==> config.mk <==
export PLATFORM = asap7
export DESIGN_NAME = pc_stack_unit
export DESIGN_NICKNAME = d
export VERILOG_FILES = /design/src/rtl/pc_stack_unit.sv
export SDC_FILE = /design/constraint.sdc
export NUM_CORES = 1
export LEC_CHECK = 0
export BUFFER_PORTS_ARGS = -buffer_cell BUFx2_ASAP7_75t_R
export CAP_MARGIN = 10
export CORE_MARGIN = 1
export CORE_UTILIZATION = 35
export CORNER = TC
export CTS_CLUSTER_DIAMETER = 40
export DETAILED_ROUTE_END_ITERATION = 12
export PLACE_DENSITY = 0.53
export SETUP_SLACK_MARGIN = 5.0
export SYNTH_ARGS = -nofsm -noshare
export SYNTH_HDL_FRONTEND = slang
export SYNTH_SLANG_ARGS = --single-unit
==> constraint.sdc <==
# times in ps, capacitances in fF
create_clock -name clk -period 750 [get_ports clk]
set_input_delay 0 -clock clk [delete_from_list [all_inputs] [get_ports clk]]
set_output_delay 0 -clock clk [all_outputs]
set_load 0.5 [all_outputs]
==> src/rtl/pc_stack_unit.sv <==
// Program counter with a hardware return-address stack.
// On each enabled cycle one next PC is chosen: sequential, absolute load,
// PC-relative branch, call (pushes the return address) or return (pops it).
// Stack misuse, meaning a CALL while full or a RET while empty, raises a sticky fault.
// The op decode is purely combinational. There is no FSM: the only state is
// the PC, the depth counter, the fault flag and the stack storage.
module pc_stack_unit #(
  parameter int unsigned             WIDTH        = 16,
  parameter int unsigned             STACK_DEPTH  = 8,
  parameter logic [WIDTH-1:0]        RESET_VECTOR = '0,
  parameter int unsigned             INC          = 1
) (
  input  logic                               clk,
  input  logic                               rst,
  input  logic                               pc_enable,
  input  logic [2:0]                         op,
  input  logic [WIDTH-1:0]                   bus,
  input  logic                               clr_fault,
  output logic [WIDTH-1:0]                   out,
  output logic [$clog2(STACK_DEPTH+1)-1:0]   depth,
  output logic                               stack_full,
  output logic                               stack_empty,
  output logic                               fault
);

  localparam int unsigned DW = $clog2(STACK_DEPTH + 1);
  localparam int unsigned AW = $clog2(STACK_DEPTH);
  localparam logic [WIDTH-1:0] INC_W  = WIDTH'(INC);
  localparam logic [DW-1:0]    FULL_D = DW'(STACK_DEPTH);

  localparam logic [2:0] OP_INC  = 3'b000;
  localparam logic [2:0] OP_LOAD = 3'b001;
  localparam logic [2:0] OP_REL  = 3'b010;
  localparam logic [2:0] OP_CALL = 3'b011;
  localparam logic [2:0] OP_RET  = 3'b100;

  // Stack storage. Its contents are don't-care after reset, so it has no reset.
  logic [WIDTH-1:0] stack_mem [STACK_DEPTH];

  logic [WIDTH-1:0] seq_pc;
  logic [WIDTH-1:0] top;
  logic [DW-1:0]    depth_m1;
  logic [AW-1:0]    push_idx;
  logic [AW-1:0]    top_idx;

  logic [WIDTH-1:0] next_out;
  logic [DW-1:0]    next_depth;
  logic             push;
  logic             err;

  assign seq_pc   = out + INC_W;
  assign depth_m1 = depth - DW'(1);
  // A push only happens while depth < STACK_DEPTH, so depth fits the index width.
  assign push_idx = depth[AW-1:0];
  assign top_idx  = depth_m1[AW-1:0];
  assign top      = stack_mem[top_idx];

  // The flags are decoded straight from the depth register.
  assign stack_full  = (depth == FULL_D);
  assign stack_empty = (depth == '0);

  // Next-PC, depth and fault-event decode for the current op.
  always_comb begin
    next_out   = out;
    next_depth = depth;
    push       = 1'b0;
    err        = 1'b0;
    if (pc_enable) begin
      case (op)
        OP_INC:  next_out = seq_pc;
        OP_LOAD: next_out = bus;
        OP_REL:  next_out = out + bus;
        OP_CALL: begin
          if (stack_full) begin
            err = 1'b1;
          end else begin
            push       = 1'b1;
            next_out   = bus;
            next_depth = depth + DW'(1);
          end
        end
        OP_RET: begin
          if (stack_empty) begin
            err = 1'b1;
          end else begin
            next_out   = top;
            next_depth = depth_m1;
          end
        end
        default: begin
          // HOLD and the reserved encodings change nothing.
        end
      endcase
    end
  end

  // PC and depth registers.
  always_ff @(posedge clk or negedge rst) begin
    if (!rst) begin
      out   <= RESET_VECTOR;
      depth <= '0;
    end else begin
      out   <= next_out;
      depth <= next_depth;
    end
  end

  // Sticky fault. A new error in the same cycle as a clear wins over the clear.
  always_ff @(posedge clk or negedge rst) begin
    if (!rst) begin
      fault <= 1'b0;
    end else if (err) begin
      fault <= 1'b1;
    end else if (clr_fault) begin
      fault <= 1'b0;
    end
  end

  // Return-address write. A RET right after a CALL reads the entry written here.
  always_ff @(posedge clk) begin
    if (push) begin
      stack_mem[push_idx] <= seq_pc;
    end
  end

endmodule

## Yosys cells after proc, flatten, opt, wreduce, memory -nomap -nowiden

Memories as Yosys holds them, arrays and structs flattened.
Index checks and enable logic that the tools add are counted.

| word-level totals | value |
|---|---|
| register bits | 21 |
| memory bits (writable) | 128 |
| input port bits | 23 |
| output and inout bits | 23 |
| logic and storage cells | 39 |
| memories | 1 |

| cells by class | value |
|---|---|
| add/sub/neg operators | 4 |
| eq/ne operators | 7 |
| mux-type cells | 17 |
| reduce and logical (&&, ||, !) cells | 7 |

Memory list:

| memory | words | width | read ports | clocked after Yosys merged registers in | wr ports | line | RTL |
|---|---|---|---|---|---|---|---|
| stack_mem | 8 | 16 | 1 | 0 | 1 | 38 | `logic [WIDTH-1:0] stack_mem [STACK_DEPTH];` |

Operators with widths:

| cell | number |
|---|---|
| $pmux W16 S5 | 1 |
| $mux W16 | 2 |
| $add A16 B1 Y16 const B | 1 |
| $add A16 B16 Y16 | 1 |
| $mux W1 | 10 |
| $mux W4 | 2 |
| $pmux W4 S2 | 1 |
| $reduce_and A4 Y1 | 2 |
| $eq A3 B2 Y1 const B | 2 |
| $reduce_bool A5 Y1 | 1 |
| $add A4 B1 Y4 const B | 1 |
| $eq A4 B4 Y1 const B | 1 |
| $logic_not A4 Y1 | 1 |
| $ne A2 B2 Y1 const B | 2 |
| $reduce_bool A2 Y1 | 2 |
| $sub A4 B1 Y4 const B | 1 |
| $eq A3 B1 Y1 const B | 1 |
| $eq A3 B3 Y1 const B | 1 |
| $logic_not A3 Y1 | 1 |
| $pmux W1 S2 | 1 |

## Longest topological paths before layout

Gate-level depths: netlist of the first run.

| logic depth | value |
|---|---|
| depth in word-level cells | 6 |
| mapped depth | 11 |

## Worst setup path after synthesis of the first run

Ideal clock, no wire load.

| timing | value |
|---|---|
| kind | reg2reg |
| from | register out[3] |
| to | register out[15] |
| setup time | 21.2 ps |
| data arrival time | 395.3 ps |
| slack | 333.5 ps |
| stages on the path, launching flop included | 9 |
| buffers on the path | 0 |
| period minus slack after synthesis | 416.5 ps |
| cells stage by stage | DFFASRHQNx1 OR5x1 OR5x1 OR3x1 OR2x2 OR3x1 OR2x2 XNOR2x1 OA222x2 |

| between the ends | value |
|---|---|
| cells in the longest elaborated chain, start to end | 2 |
| elaborated cells between the ends (all ways) | 3 |
| those cells by class | add/sub (2); mux (1) |

RTL lines:

| item | line | RTL |
|---|---|---|
| from (decl) | 19 | `output logic [WIDTH-1:0] out,` |
| from (signal assigned) | 103 | `out <= next_out;` |
| $add A16 B16 Y16 / $add A16 B1 Y16 (equally long branches) | 72, 51 |  |
| $pmux W16 S5 (*) | 69 | `case (op)` |

Mark *: on every way between the ends. The rest lies on a longest branch, timed or not.
A chain may end at the register's enable or synchronous reset.

## Worst setup path after layout of the first run

| timing | value |
|---|---|
| from | register out[0] |
| to | register out[15] |

Same word-level chain as after synthesis.

==> results.sh, run 1 <==
export IMPL_status="complete, no violations"
export IMPL_cp_depth=9
export IMPL_synth_area_per_cell_um2=0.130
export IMPL_worstSetupStartpointType="register"
export IMPL_mostFrequentLayoutCell="AO21x1"
export IMPL_fin_skew_ps=6.38
export IMPL_power_mw=1.39
export IMPL_diodes=0
export IMPL_htree_num_levels=4
export IMPL_tritoncts="built"
export IMPL_fmax_ghz=1.99
export IMPL_initial_core_util_pct=35.3
export IMPL_critPathSlowestCell="DFFASRHQNx1"
export IMPL_wl_mm=2.87
export IMPL_cp_top_family="simple AND/OR/NAND/NOR gates"
export IMPL_power_internal_mw=0.893
export IMPL_io_pins=46
export IMPL_cts_setup_buffers=0
export IMPL_grt_pass1_vias=7503
export IMPL_routedLengthm2_mm=1.33
export IMPL_synth_ff_type="DFFHQNx1"
export IMPL_die_h_um=20.5
export IMPL_reg2reg_from="out[0]$_DFFE_PN0P_"
export IMPL_fin_area_um2=134
export IMPL_root_buffer="BUFx4"
export IMPL_port_buffers=45
export IMPL_gp_congestion=0.573
export IMPL_critPathArrivalTime_ps=569
export IMPL_synthCells=919
export IMPL_final_layout_size_suffix_gt1_share_pct=33.8
export IMPL_utilization_pct=39.5
export IMPL_critical_path_n_buffers_inverters=1
export IMPL_routed_wl_m4_um=173
export IMPL_timing_rr_end="out[15]$_DFFE_PN0P_"
export IMPL_seq_area_frac_synth_pct=37.9
export IMPL_critPathCaptureType="register"
export IMPL_rsz0062_at_grt="false"
export IMPL_path_cells="OR5x1 -> OR5x1 -> OR3x1 -> OR2x2 -> OR3x1 -> OR2x2 -> XNOR2x1 -> OA222x2 -> BUFx2"
export IMPL_ir_drop_v=0.00241
export IMPL_placed_area_um2=124
export IMPL_numCtsBuffers=17
export IMPL_clk_latency_ps=87
export IMPL_setup_viol=0
export IMPL_tightest_slew_ps=188
export IMPL_vias=8627
export IMPL_drtIter0Drc=172
export IMPL_dpl_cell_count=1070
export IMPL_track_usage_pct=8.39
export IMPL_dpl_hpwl_mm=1.92
export IMPL_required_ps=815
export IMPL_cp_max_fo=13
export IMPL_power_switching_mw=0.494
export IMPL_max_cap_viol_count=0
export IMPL_period_share_pct=67.2
export IMPL_period_minus_slack_ps=504
export IMPL_grt_pass1_wl_mm=4.31
export IMPL_crit_end="out[15]$_DFFE_PN0P_"
export IMPL_hold_path_class="input port to register"
export IMPL_p_clk_share_pct=18.6
export IMPL_power_static_leakage_nw=107
export IMPL_synth_cell_types=35
export IMPL_cts_resized=0
export IMPL_cts_sinks=149
export IMPL_dr_pass1_iters=3
export IMPL_die_x_um=20.5
export IMPL_yosysWarnings=1
export IMPL_synth_area_um2=119
export IMPL_ff2ff_setup_slack_ps=246
export IMPL_startpoint="out[0]$_DFFE_PN0P_"
export IMPL_synth_seq_cells=149
export IMPL_fin_setup_tns_ps=0
export IMPL_final_cell_count_no_fill=1144
export IMPL_final_cell_mix="AO21x1, DFFHQNx1, NOR2x1, BUFx2, INVx1"
export IMPL_finalHoldViolCount=0
export IMPL_routed_via_density=7.54
export IMPL_drc=0
export IMPL_swShare_pct=35.6
export IMPL_wl_per_cell_um=2.51
export IMPL_slew_headroom_pct=41.2
export IMPL_cts_buffer_depth=2
export IMPL_num_rows=68
export IMPL_pwr_share_seq_pct=37.1
export IMPL_drtAntennaViolNets=0
export IMPL_clk_pin_slew_ps=17
export IMPL_rr_worst_depth=9
export IMPL_gr_total_overflow=0
export IMPL_synthToLayoutAreaGrowth_pct=11.8
export IMPL_p_per_area_nw_per_um2=10400
export IMPL_ys_async_sr_fraction_pct=14.1
export IMPL_core_um2=338
export IMPL_grt_max_degree=54
export IMPL_slew_viol_final=0
export IMPL_cpPeakStageDelay_ps=99
export IMPL_comb_power_share_pct=44.3
export IMPL_wl_m3_mm=1.31
export IMPL_dieArea_um2=419
export IMPL_nNetsFinal=1019
export IMPL_path_class="register to register"
==> cells in the mapped netlist (all sizes together), types with 3 or more instances <==
cell type	number	share of area [%]
AO21	154	11
DFFHQN	128	31
NOR2	93	6.8
INV	68	2.5
BUF	54	3.3
NAND2	54	4.0
AND2	47	3.4
OA21	42	3.6
OA211	39	3.8
XNOR2	38	5.1
AND3	26	1.9
OR2	26	1.9
OAI22	22	2.7
DFFASRHQN	21	6.7
OAI21	18	1.8
AO221	12	1.5
AO22	10	1.1
OR3	10	0.73
AO222	8	1.2
XOR2	8	1.1
OR4	7	0.60
MAJ	6	0.66
AOI21	5	0.49
AND4	4	0.34
AOI22	4	0.49
AO32	3	0.29
==> timing repair <==
action,in CTS,in global routing
hold buffers,41,1
endpoints found under the setup margin,0,0
hold endpoints to repair,39,1
==> cell families (layout without fill, tap and decap cells) <==
kind of cell	Yosys count	in the layout	share of synthesized area (%)
buffers and inverters	122	191	5.79
AND/OR/NAND/NOR	270	270	20.0
other	1	21	0.0366
adder cells (fa/ha/maj)	7	7	0.830
XOR/XNOR	46	46	6.19
flip-flops	149	149	37.9
AO/OA/AOI/OAI	324	324	29.2
==> power by group through the flow <==
stage	clock (mW)	combinational, mW	sequential [mW]
2_1_floorplan	0	0.540	0.500
3_3_place_gp	0	0.606	0.524
3_5_place_dp	0	0.606	0.523
4_1_cts	0.261	0.615	0.516
5_1_grt	0.267	0.645	0.522
6_report	0.257	0.615	0.515
==> through the flow <==
stage / hold WS, ps / setup WS, ps
after detailed placement: 12.9 / 266
after CTS: 0.572 / 245
after global routing: 0.749 / 230
final: 4.79 / 246
after global placement: 12.6 / 269
after floorplan: -21.2 / 334
==> worst min path at each step <==
| stage | startpoint | endpoint | slack [ps] | depth (start not counted) |
|---|---|---|---|---|
| 2_1_floorplan | rst | depth[0]$_DFFE_PN0P_ | -21 | 0 |
| 3_3_place_gp | clr_fault | fault$_DFFE_PN0P_ | 13 | 2 |
| 3_5_place_dp | clr_fault | fault$_DFFE_PN0P_ | 13 | 2 |
| 4_1_cts | op[0] | out[5]$_DFFE_PN0P_ | 0.6 | 5 |
| 5_1_grt | op[0] | out[5]$_DFFE_PN0P_ | 0.7 | 5 |
| 6_report | op[0] | out[5]$_DFFE_PN0P_ | 5 | 5 |
==> final cells by class <==
type,count,area [µm²]
fill,1669,205
timing repair buffer,91,6.69
tie,21,0.919
multi-input combinational,647,67.2
clock buffer,24,5.28
inverter,68,2.97
clock inverter,8,1.25
tap,136,3.97
sequential,149,45.3
==> state kept, by name, indices dropped and copies added, names as in the netlist <==
| name | count |
|---|---|
| depth | 4 |
| stack_mem | 128 |
| fault | 1 |
| out | 16 |
==> worst reg2reg max path, stage delays in order (launching register included) <==
cell and delay (ps):
DFFASRHQNx1 99, OR5x1 70, OR5x1 66, OR3x1 44, OR2x2 34, OR3x1 41
OR2x2 31, XNOR2x1 36, OA222x2 47, BUFx2 18
==> metal layers <==
metal | track usage, % | part of all wire, %
M4 | 1.69 | 6.0
M3 | 15.9 | 46
M7 | 0 | 0
M5 | 1.94 | 1.8
M6 | 0 | 0
M2 | 21.4 | 46
(Power assumes the default switching activity.)
==> run 2, diff against run 1 <==
--- a/config.mk
+++ b/config.mk
@@ -5,6 +5,7 @@
 export SDC_FILE = /design/constraint.sdc
 export NUM_CORES = 1
 export LEC_CHECK = 0
+export ABC_AREA = 1
 export BUFFER_PORTS_ARGS = -buffer_cell BUFx2_ASAP7_75t_R
 export CAP_MARGIN = 10
 export CORE_MARGIN = 1
@@ -12,7 +13,7 @@
 export CORNER = TC
 export CTS_CLUSTER_DIAMETER = 40
 export DETAILED_ROUTE_END_ITERATION = 12
-export PLACE_DENSITY = 0.53
+export PLACE_DENSITY = 0.54
 export SETUP_SLACK_MARGIN = 5.0
 export SYNTH_ARGS = -nofsm -noshare
 export SYNTH_HDL_FRONTEND = slang
==> constraint.sdc (replaced) <==
# times in ps, capacitances in fF
create_clock -name clk -period 420 [get_ports clk]
set_input_delay 0 -clock clk [delete_from_list [all_inputs] [get_ports clk]]
set_output_delay 0 -clock clk [all_outputs]
set_load 0.5 [all_outputs]
==> run 2 against run 1 <==
Via count rose by 6.9%. Worst hold slack worse by 1.8 ps. Clock skew grew 0.12 ps. Critical path depth rose by 2. Synthesized cell count is 13% higher. Sequential share of layout area down 3.1 points. Non-clock buffer count grew 26. Utilization grew 0.15 points. Largest power group unchanged.
==> results.sh, run 2 <==
export IMPL_synth_top_area_cell="DFFHQNx1"
export IMPL_routed_wl_m4_um=168
export IMPL_final_cell_mix="NOR2x1, AO21x1, DFFHQNx1, BUFx2, INVx1"
export IMPL_htree_num_levels=4
export IMPL_timing_hold_ws_ps=3.03
export IMPL_p_clk_share_pct=17.5
export IMPL_slew_headroom_pct=62.2
export IMPL_critPathSlowestCell="DFFASRHQNx1"
export IMPL_cpPeakStageDelay_ps=71
export IMPL_worstSetupStartpointType="register"
export IMPL_swShare_pct=38.6
export IMPL_routedLengthm2_mm=1.38
export IMPL_rr_worst_depth=11
export IMPL_cts_sinks=149
export IMPL_cts_setup_buffers=0
export IMPL_synth_seq_cells=149
export IMPL_routed_via_density=7.16
export IMPL_power_mw=2.67
export IMPL_synthToLayoutAreaGrowth_pct=11.5
export IMPL_seq_area_frac_synth_pct=34.4
export IMPL_synth_ff_type="DFFHQNx1"
export IMPL_grt_pass1_wl_mm=4.74
export IMPL_gp_congestion=0.580
export IMPL_period_minus_slack_ps=390
export IMPL_rsz0062_at_grt="false"
export IMPL_p_per_area_nw_per_um2=18200
export IMPL_fin_setup_tns_ps=0
export IMPL_gr_total_overflow=0
export IMPL_hold_path_class="input port to register"
export IMPL_drtAntennaViolNets=0
export IMPL_ys_async_sr_fraction_pct=14.1
export IMPL_power_switching_mw=1.03
export IMPL_synth_top_cell_area_share_pct=28.3
export IMPL_wl_m3_mm=1.55
export IMPL_synthCells=1038
export IMPL_placed_area_um2=136
export IMPL_numCtsBuffers=17
export IMPL_comb_power_share_pct=46.8
export IMPL_grt_pass1_vias=8311
export IMPL_path_class="register to register"
export IMPL_wl_per_cell_um=2.44
export IMPL_ir_drop_v=0.00466
export IMPL_cp_depth=11
export IMPL_initial_core_util_pct=35.6
export IMPL_reg2reg_from="depth[0]$_DFFE_PN0P_"
export IMPL_ys_top_cells_by_area="DFFHQNx1, NOR2x1, AO21x1"
export IMPL_startpoint="depth[0]$_DFFE_PN0P_"
export IMPL_cp_top_family="buffers and inverters"
export IMPL_critical_path_n_buffers_inverters=5
export IMPL_core_um2=371
export IMPL_fin_area_um2=147
export IMPL_power_internal_mw=1.64
export IMPL_required_ps=487
export IMPL_finalHoldViolCount=0
export IMPL_die_x_um=21.4
export IMPL_dr_pass1_iters=3
export IMPL_dpl_hpwl_mm=2.25
export IMPL_top_regs="stack_mem: 128 flops, out: 16 flops, depth: 4 flops"
export IMPL_root_buffer="BUFx4"
export IMPL_critPathCaptureType="register"
export IMPL_die_h_um=21.4
export IMPL_synth_common_cells="NOR2x1, AO21x1, DFFHQNx1"
export IMPL_wl_mm=3.15
export IMPL_cts_buffer_depth=2
export IMPL_slew_viol_final=0
export IMPL_dieArea_um2=458
export IMPL_diodes=0
export IMPL_synth_area_per_cell_um2=0.127
export IMPL_status="complete, no violations"
export IMPL_final_layout_size_suffix_gt1_share_pct=25.3
export IMPL_regMostFlops="stack_mem"
export IMPL_grt_max_degree=33
export IMPL_drtIter0Drc=136
export IMPL_synth_area_um2=132
export IMPL_period_share_pct=92.9
export IMPL_num_rows=71
export IMPL_fin_skew_ps=6.50
export IMPL_largest_reg_flops=128
export IMPL_max_cap_viol_count=0
export IMPL_path_cells="BUFx3 -> INVx3 -> NOR2x2 -> INVx3 -> OA22x2 -> AO21x1 -> OA21x2 -> AO21x1 -> BUFx2 -> OAI21x1 -> BUFx2"
export IMPL_io_pins=46
export IMPL_tritoncts="built"
export IMPL_clk_latency_ps=87
export IMPL_drc=0
export IMPL_clk_pin_slew_ps=18
export IMPL_yosysWarnings=1
export IMPL_yosysMostFrequentCell="NOR2x1"
export IMPL_tightest_slew_ps=121
export IMPL_nNetsFinal=1157
export IMPL_pwr_share_seq_pct=35.8
export IMPL_vias=9223
export IMPL_crit_end="out[2]$_DFFE_PN0P_"
export IMPL_power_static_leakage_nw=113
export IMPL_track_usage_pct=8.40
export IMPL_setup_viol=0
export IMPL_synth_cell_types=43
export IMPL_critPathArrivalTime_ps=457
export IMPL_port_buffers=45
export IMPL_ff2ff_setup_slack_ps=30
export IMPL_fmax_ghz=2.56
export IMPL_mostFrequentLayoutCell="NOR2x1"
export IMPL_timing_rr_end="out[2]$_DFFE_PN0P_"
export IMPL_cp_max_fo=19
## run 2: cell count changes in the layout (fill, tap and decap cells not counted), sizes merged, moves of 32 or more
cell   before  now
NOR2       93  208
AOI21       5   45
OA211      39    0
AND2       47   13
NAND2      54   86
OAI21      18   50
## run 2: cells by family (layout without fill, tap and decap cells)
kind of cell    after synthesis  in the layout  synth area share, %
compound gates              319            319                 26.2
xor+xnor                     45             45                 5.48
fa+ha+maj                     1              1                0.155
buf+inv                     157            245                 7.30
flops                       149            149                 34.4
other cells                   1             21               0.0332
simple gates                366            366                 26.5
## run 2: layer usage
| metal | track usage (%) | part of all wire, % |
|---|---|---|
| M4 | 1.43 | 5.3 |
| M3 | 17.1 | 49 |
| M2 | 20.5 | 44 |
| M5 | 1.50 | 1.4 |
| M6 | 0 | 0 |
| M7 | 0 | 0 |
## run 2: cell type report
| class | count | area [µm²] |
|---|---|---|
| fill | 1847 | 224 |
| multi-input combinational | 731 | 76.8 |
| sequential | 149 | 45.3 |
| timing repair buffer | 117 | 8.81 |
| clock buffer | 22 | 5.32 |
| inverter | 96 | 4.52 |
| tap | 142 | 4.14 |
| clock inverter | 10 | 1.09 |
| tie | 21 | 0.919 |
## run 2: worst register-to-register path, stage by stage, from the launching register on
cell	delay (ps)
DFFASRHQNx1	71
BUFx3	38
INVx3	25
NOR2x2	37
INVx3	41
OA22x2	44
AO21x1	23
OA21x2	21
AO21x1	23
BUFx2	20
OAI21x1	7
BUFx2	22
## run 2: power by group through the flow
stage | sequential, mW | combinational, mW | clock (mW)
global placement | 0.972 | 1.22 | 0
detailed placement | 0.970 | 1.22 | 0
finish | 0.955 | 1.25 | 0.466
floorplan | 0.916 | 1.10 | 0
CTS | 0.955 | 1.25 | 0.470
global route | 0.968 | 1.31 | 0.482
## run 2: metrics by stage
step,cells,util (%),setup WS (ps)
final,1288,39.6,29.9
after global routing,1288,39.6,10.3
after CTS,1288,39.6,19.2
after detailed placement,1199,36.8,40.2
after global placement,1199,36.8,45.9
after floorplan,1058,-,93.0
## run 2: worst min path at each step
stage | from | to | slack (ps) | depth (start not counted)
after floorplan | rst | depth[0]$_DFFE_PN0P_ | -21 | 0
after detailed placement | clr_fault | fault$_DFFE_PN0P_ | 14 | 2
after global placement | clr_fault | fault$_DFFE_PN0P_ | 13 | 2
after CTS | pc_enable | fault$_DFFE_PN0P_ | 0.4 | 7
final | op[0] | out[12]$_DFFE_PN0P_ | 3 | 6
after global routing | pc_enable | fault$_DFFE_PN0P_ | 3 | 7
## run 2: what timing repair did
action / CTS / global route
endpoints found under the setup margin: 0 / 1
gates resized for setup: 0 / 1
hold buffers: 57 / 0
hold endpoints to repair: 44 / 0
==> run 3, diff against run 2 <==
--- a/config.mk
+++ b/config.mk
@@ -13,7 +13,7 @@
 export CORNER = TC
 export CTS_CLUSTER_DIAMETER = 40
 export DETAILED_ROUTE_END_ITERATION = 12
-export PLACE_DENSITY = 0.54
+export PLACE_DENSITY = 0.53
 export SETUP_SLACK_MARGIN = 5.0
 export SYNTH_ARGS = -nofsm -noshare
 export SYNTH_HDL_FRONTEND = slang
==> constraint.sdc (replaced) <==
# times in ps, capacitances in fF
create_clock -name clk -period 394 [get_ports clk]
set_input_delay 0 -clock clk [delete_from_list [all_inputs] [get_ports clk]]
set_output_delay 0 -clock clk [all_outputs]
set_load 0.5 [all_outputs]
==> run 3 against run 2 <==
Clock skew grew 0.66 ps. Sequential share of layout area grew 0.10 points. Total power grew 5.5%. Via count grew 0.43%. First-iteration DRC count shrank 20%. Utilization shrank 0.13 points. Flip-flop and latch count is the same. Non-clock buffer count grew 3. Critical endpoint is now out[8]$_DFFE_PN0P_. Highest routed layer unchanged.
==> results.sh, run 3 (synthesis results as in run 2) <==
export IMPL_critPathArrivalTime_ps=439
export IMPL_track_usage_pct=8.57
export IMPL_status="complete, no violations"
export IMPL_cp_max_fo=19
export IMPL_p_per_area_nw_per_um2=19200
export IMPL_required_ps=460
export IMPL_dp_slack_ps=29.4
export IMPL_drc=0
export IMPL_grt_pass1_wl_mm=4.81
export IMPL_setup_viol=0
export IMPL_period_share_pct=94.7
export IMPL_critPathCaptureType="register"
export IMPL_dpl_cell_count=1202
export IMPL_hold_path_class="input port to asynchronous set/reset pin"
export IMPL_root_buffer="BUFx4"
export IMPL_gp_congestion=0.578
export IMPL_power_static_leakage_nw=113
export IMPL_cts_buffer_depth=2
export IMPL_ff2ff_setup_slack_ps=21
export IMPL_synthToLayoutAreaGrowth_pct=11.1
export IMPL_slew_viol_final=0
export IMPL_routed_via_density=7.18
export IMPL_core_um2=371
export IMPL_path_class="register to register"
export IMPL_final_layout_size_suffix_gt1_share_pct=25.6
export IMPL_port_buffers=45
export IMPL_grt_max_degree=33
export IMPL_initial_core_util_pct=35.6
export IMPL_dieArea_um2=458
export IMPL_fmax_ghz=2.68
export IMPL_path_cells="NAND2x2 -> BUFx3 -> AND2x2 -> NOR2x2 -> NOR2x2 -> INVx3 -> OAI22x1 -> NOR2x1 -> AND3x1 -> AOI21x1 -> BUFx2"
export IMPL_timing_hold_ws_ps=3.96
export IMPL_tightest_slew_ps=124
export IMPL_fin_area_um2=146
export IMPL_die_h_um=21.4
export IMPL_largest_reg_flops=128
export IMPL_tritoncts="built"
export IMPL_critPathMostFrequentCell="NOR2x2"
export IMPL_utilization_pct=39.5
export IMPL_numCtsBuffers=17
export IMPL_critPathSlowestCell="DFFASRHQNx1"
export IMPL_final_cell_count_no_fill=1290
export IMPL_clk_pin_slew_ps=19
export IMPL_layout_setup_ws_ps=20.8
export IMPL_ir_drop_v=0.00398
export IMPL_nNetsFinal=1160
export IMPL_io_pins=46
export IMPL_clk_latency_ps=87
export IMPL_gr_total_overflow=0
export IMPL_cts_sinks=149
export IMPL_die_x_um=21.4
export IMPL_num_rows=71
export IMPL_fill_cells=1862
export IMPL_htree_num_levels=4
export IMPL_rsz0062_at_grt="false"
export IMPL_drtIter0Drc=109
export IMPL_mostFrequentLayoutCell="NOR2x1"
export IMPL_wl_mm=3.20
export IMPL_final_cell_mix="NOR2x1, AO21x1, DFFHQNx1, BUFx2, INVx1"
export IMPL_regMostFlops="stack_mem"
export IMPL_diodes=0
export IMPL_finalHoldViolCount=0
export IMPL_worstSetupStartpointType="register"
export IMPL_dr_pass1_iters=3
export IMPL_slew_headroom_pct=61.3
export IMPL_vias=9263
export IMPL_rr_worst_depth=11
export IMPL_dpl_hpwl_mm=2.35
export IMPL_period_minus_slack_ps=373
export IMPL_placed_area_um2=137
export IMPL_fin_setup_tns_ps=0
export IMPL_drtAntennaViolNets=0
export IMPL_max_cap_viol_count=0
export IMPL_top_regs="stack_mem: 128 flops, out: 16 flops, depth: 4 flops"
export IMPL_fin_skew_ps=7.16
export IMPL_grt_pass1_vias=8205
export IMPL_wl_per_cell_um=2.48
export IMPL_power_mw=2.81
export IMPL_cpPeakStageDelay_ps=72
[run 3: cell count changes in the layout (fill, tap and decap cells not counted), sizes merged]
cell,change
CKINVDC,-1
INV,-5
BUF,+8
[run 3: metal layers]
metal,wire [µm],share of wire [%],vias to the layer above,global-route usage (%)
M1,-,-,3589,-
M2,1410,44,5204,21.5
M3,1550,48,423,17.0
M4,201,6.3,47,1.57
M5,45,1.4,0,1.43
M6,0,0,0,0
M7,0,0,-,0
[run 3: repair_timing]
action / CTS / global route
endpoints found under the hold margin: 43 / 0
setup buffers: 0 / 4
gates resized for setup: 0 / 2
hold buffers: 53 / 0
setup endpoints to repair: 0 / 3
[run 3: power breakdown]
part           internal [mW]  leakage, nW  switching, mW
Clock                  0.274         8.05          0.176
Sequential             0.829         32.3          0.182
Combinational          0.622         72.7          0.733
Total                   1.72          113           1.09
[run 3: area by class of cell]
type / instances / area (µm²) / share of cell area, %
Multi-Input combinational cell: 731 / 76.9 / 52.5
Sequential cell: 149 / 45.3 / 30.9
Clock inverter: 4 / 0.321 / 0.219
Tap cell: 142 / 4.14 / 2.83
Inverter: 96 / 4.52 / 3.09
Tie cell: 21 / 0.919 / 0.627
Clock buffer: 27 / 5.21 / 3.55
Timing Repair Buffer: 120 / 9.19 / 6.27
[run 3: final timing paths]
kind | from | to
max | depth[1]$_DFFE_PN0P_ | out[8]$_DFFE_PN0P_
min | rst | fault$_DFFE_PN0P_
max reg2reg | depth[1]$_DFFE_PN0P_ | out[8]$_DFFE_PN0P_
min reg2reg | stack_mem[0][15]$_DFFE_PP_ | stack_mem[0][15]$_DFFE_PP_
max in group asynchronous | rst | out[12]$_DFFE_PN0P_
min in group clk | op[0] | out[6]$_DFFE_PN0P_
[run 3: worst max-delay path, delay by kind of cell, from the launching register on]
family	cells	cell delay (ps)
AND/OR/NAND/NOR	6	146
buffers and inverters	3	98
flip-flops	1	72
AO/OA/AOI/OAI	2	33
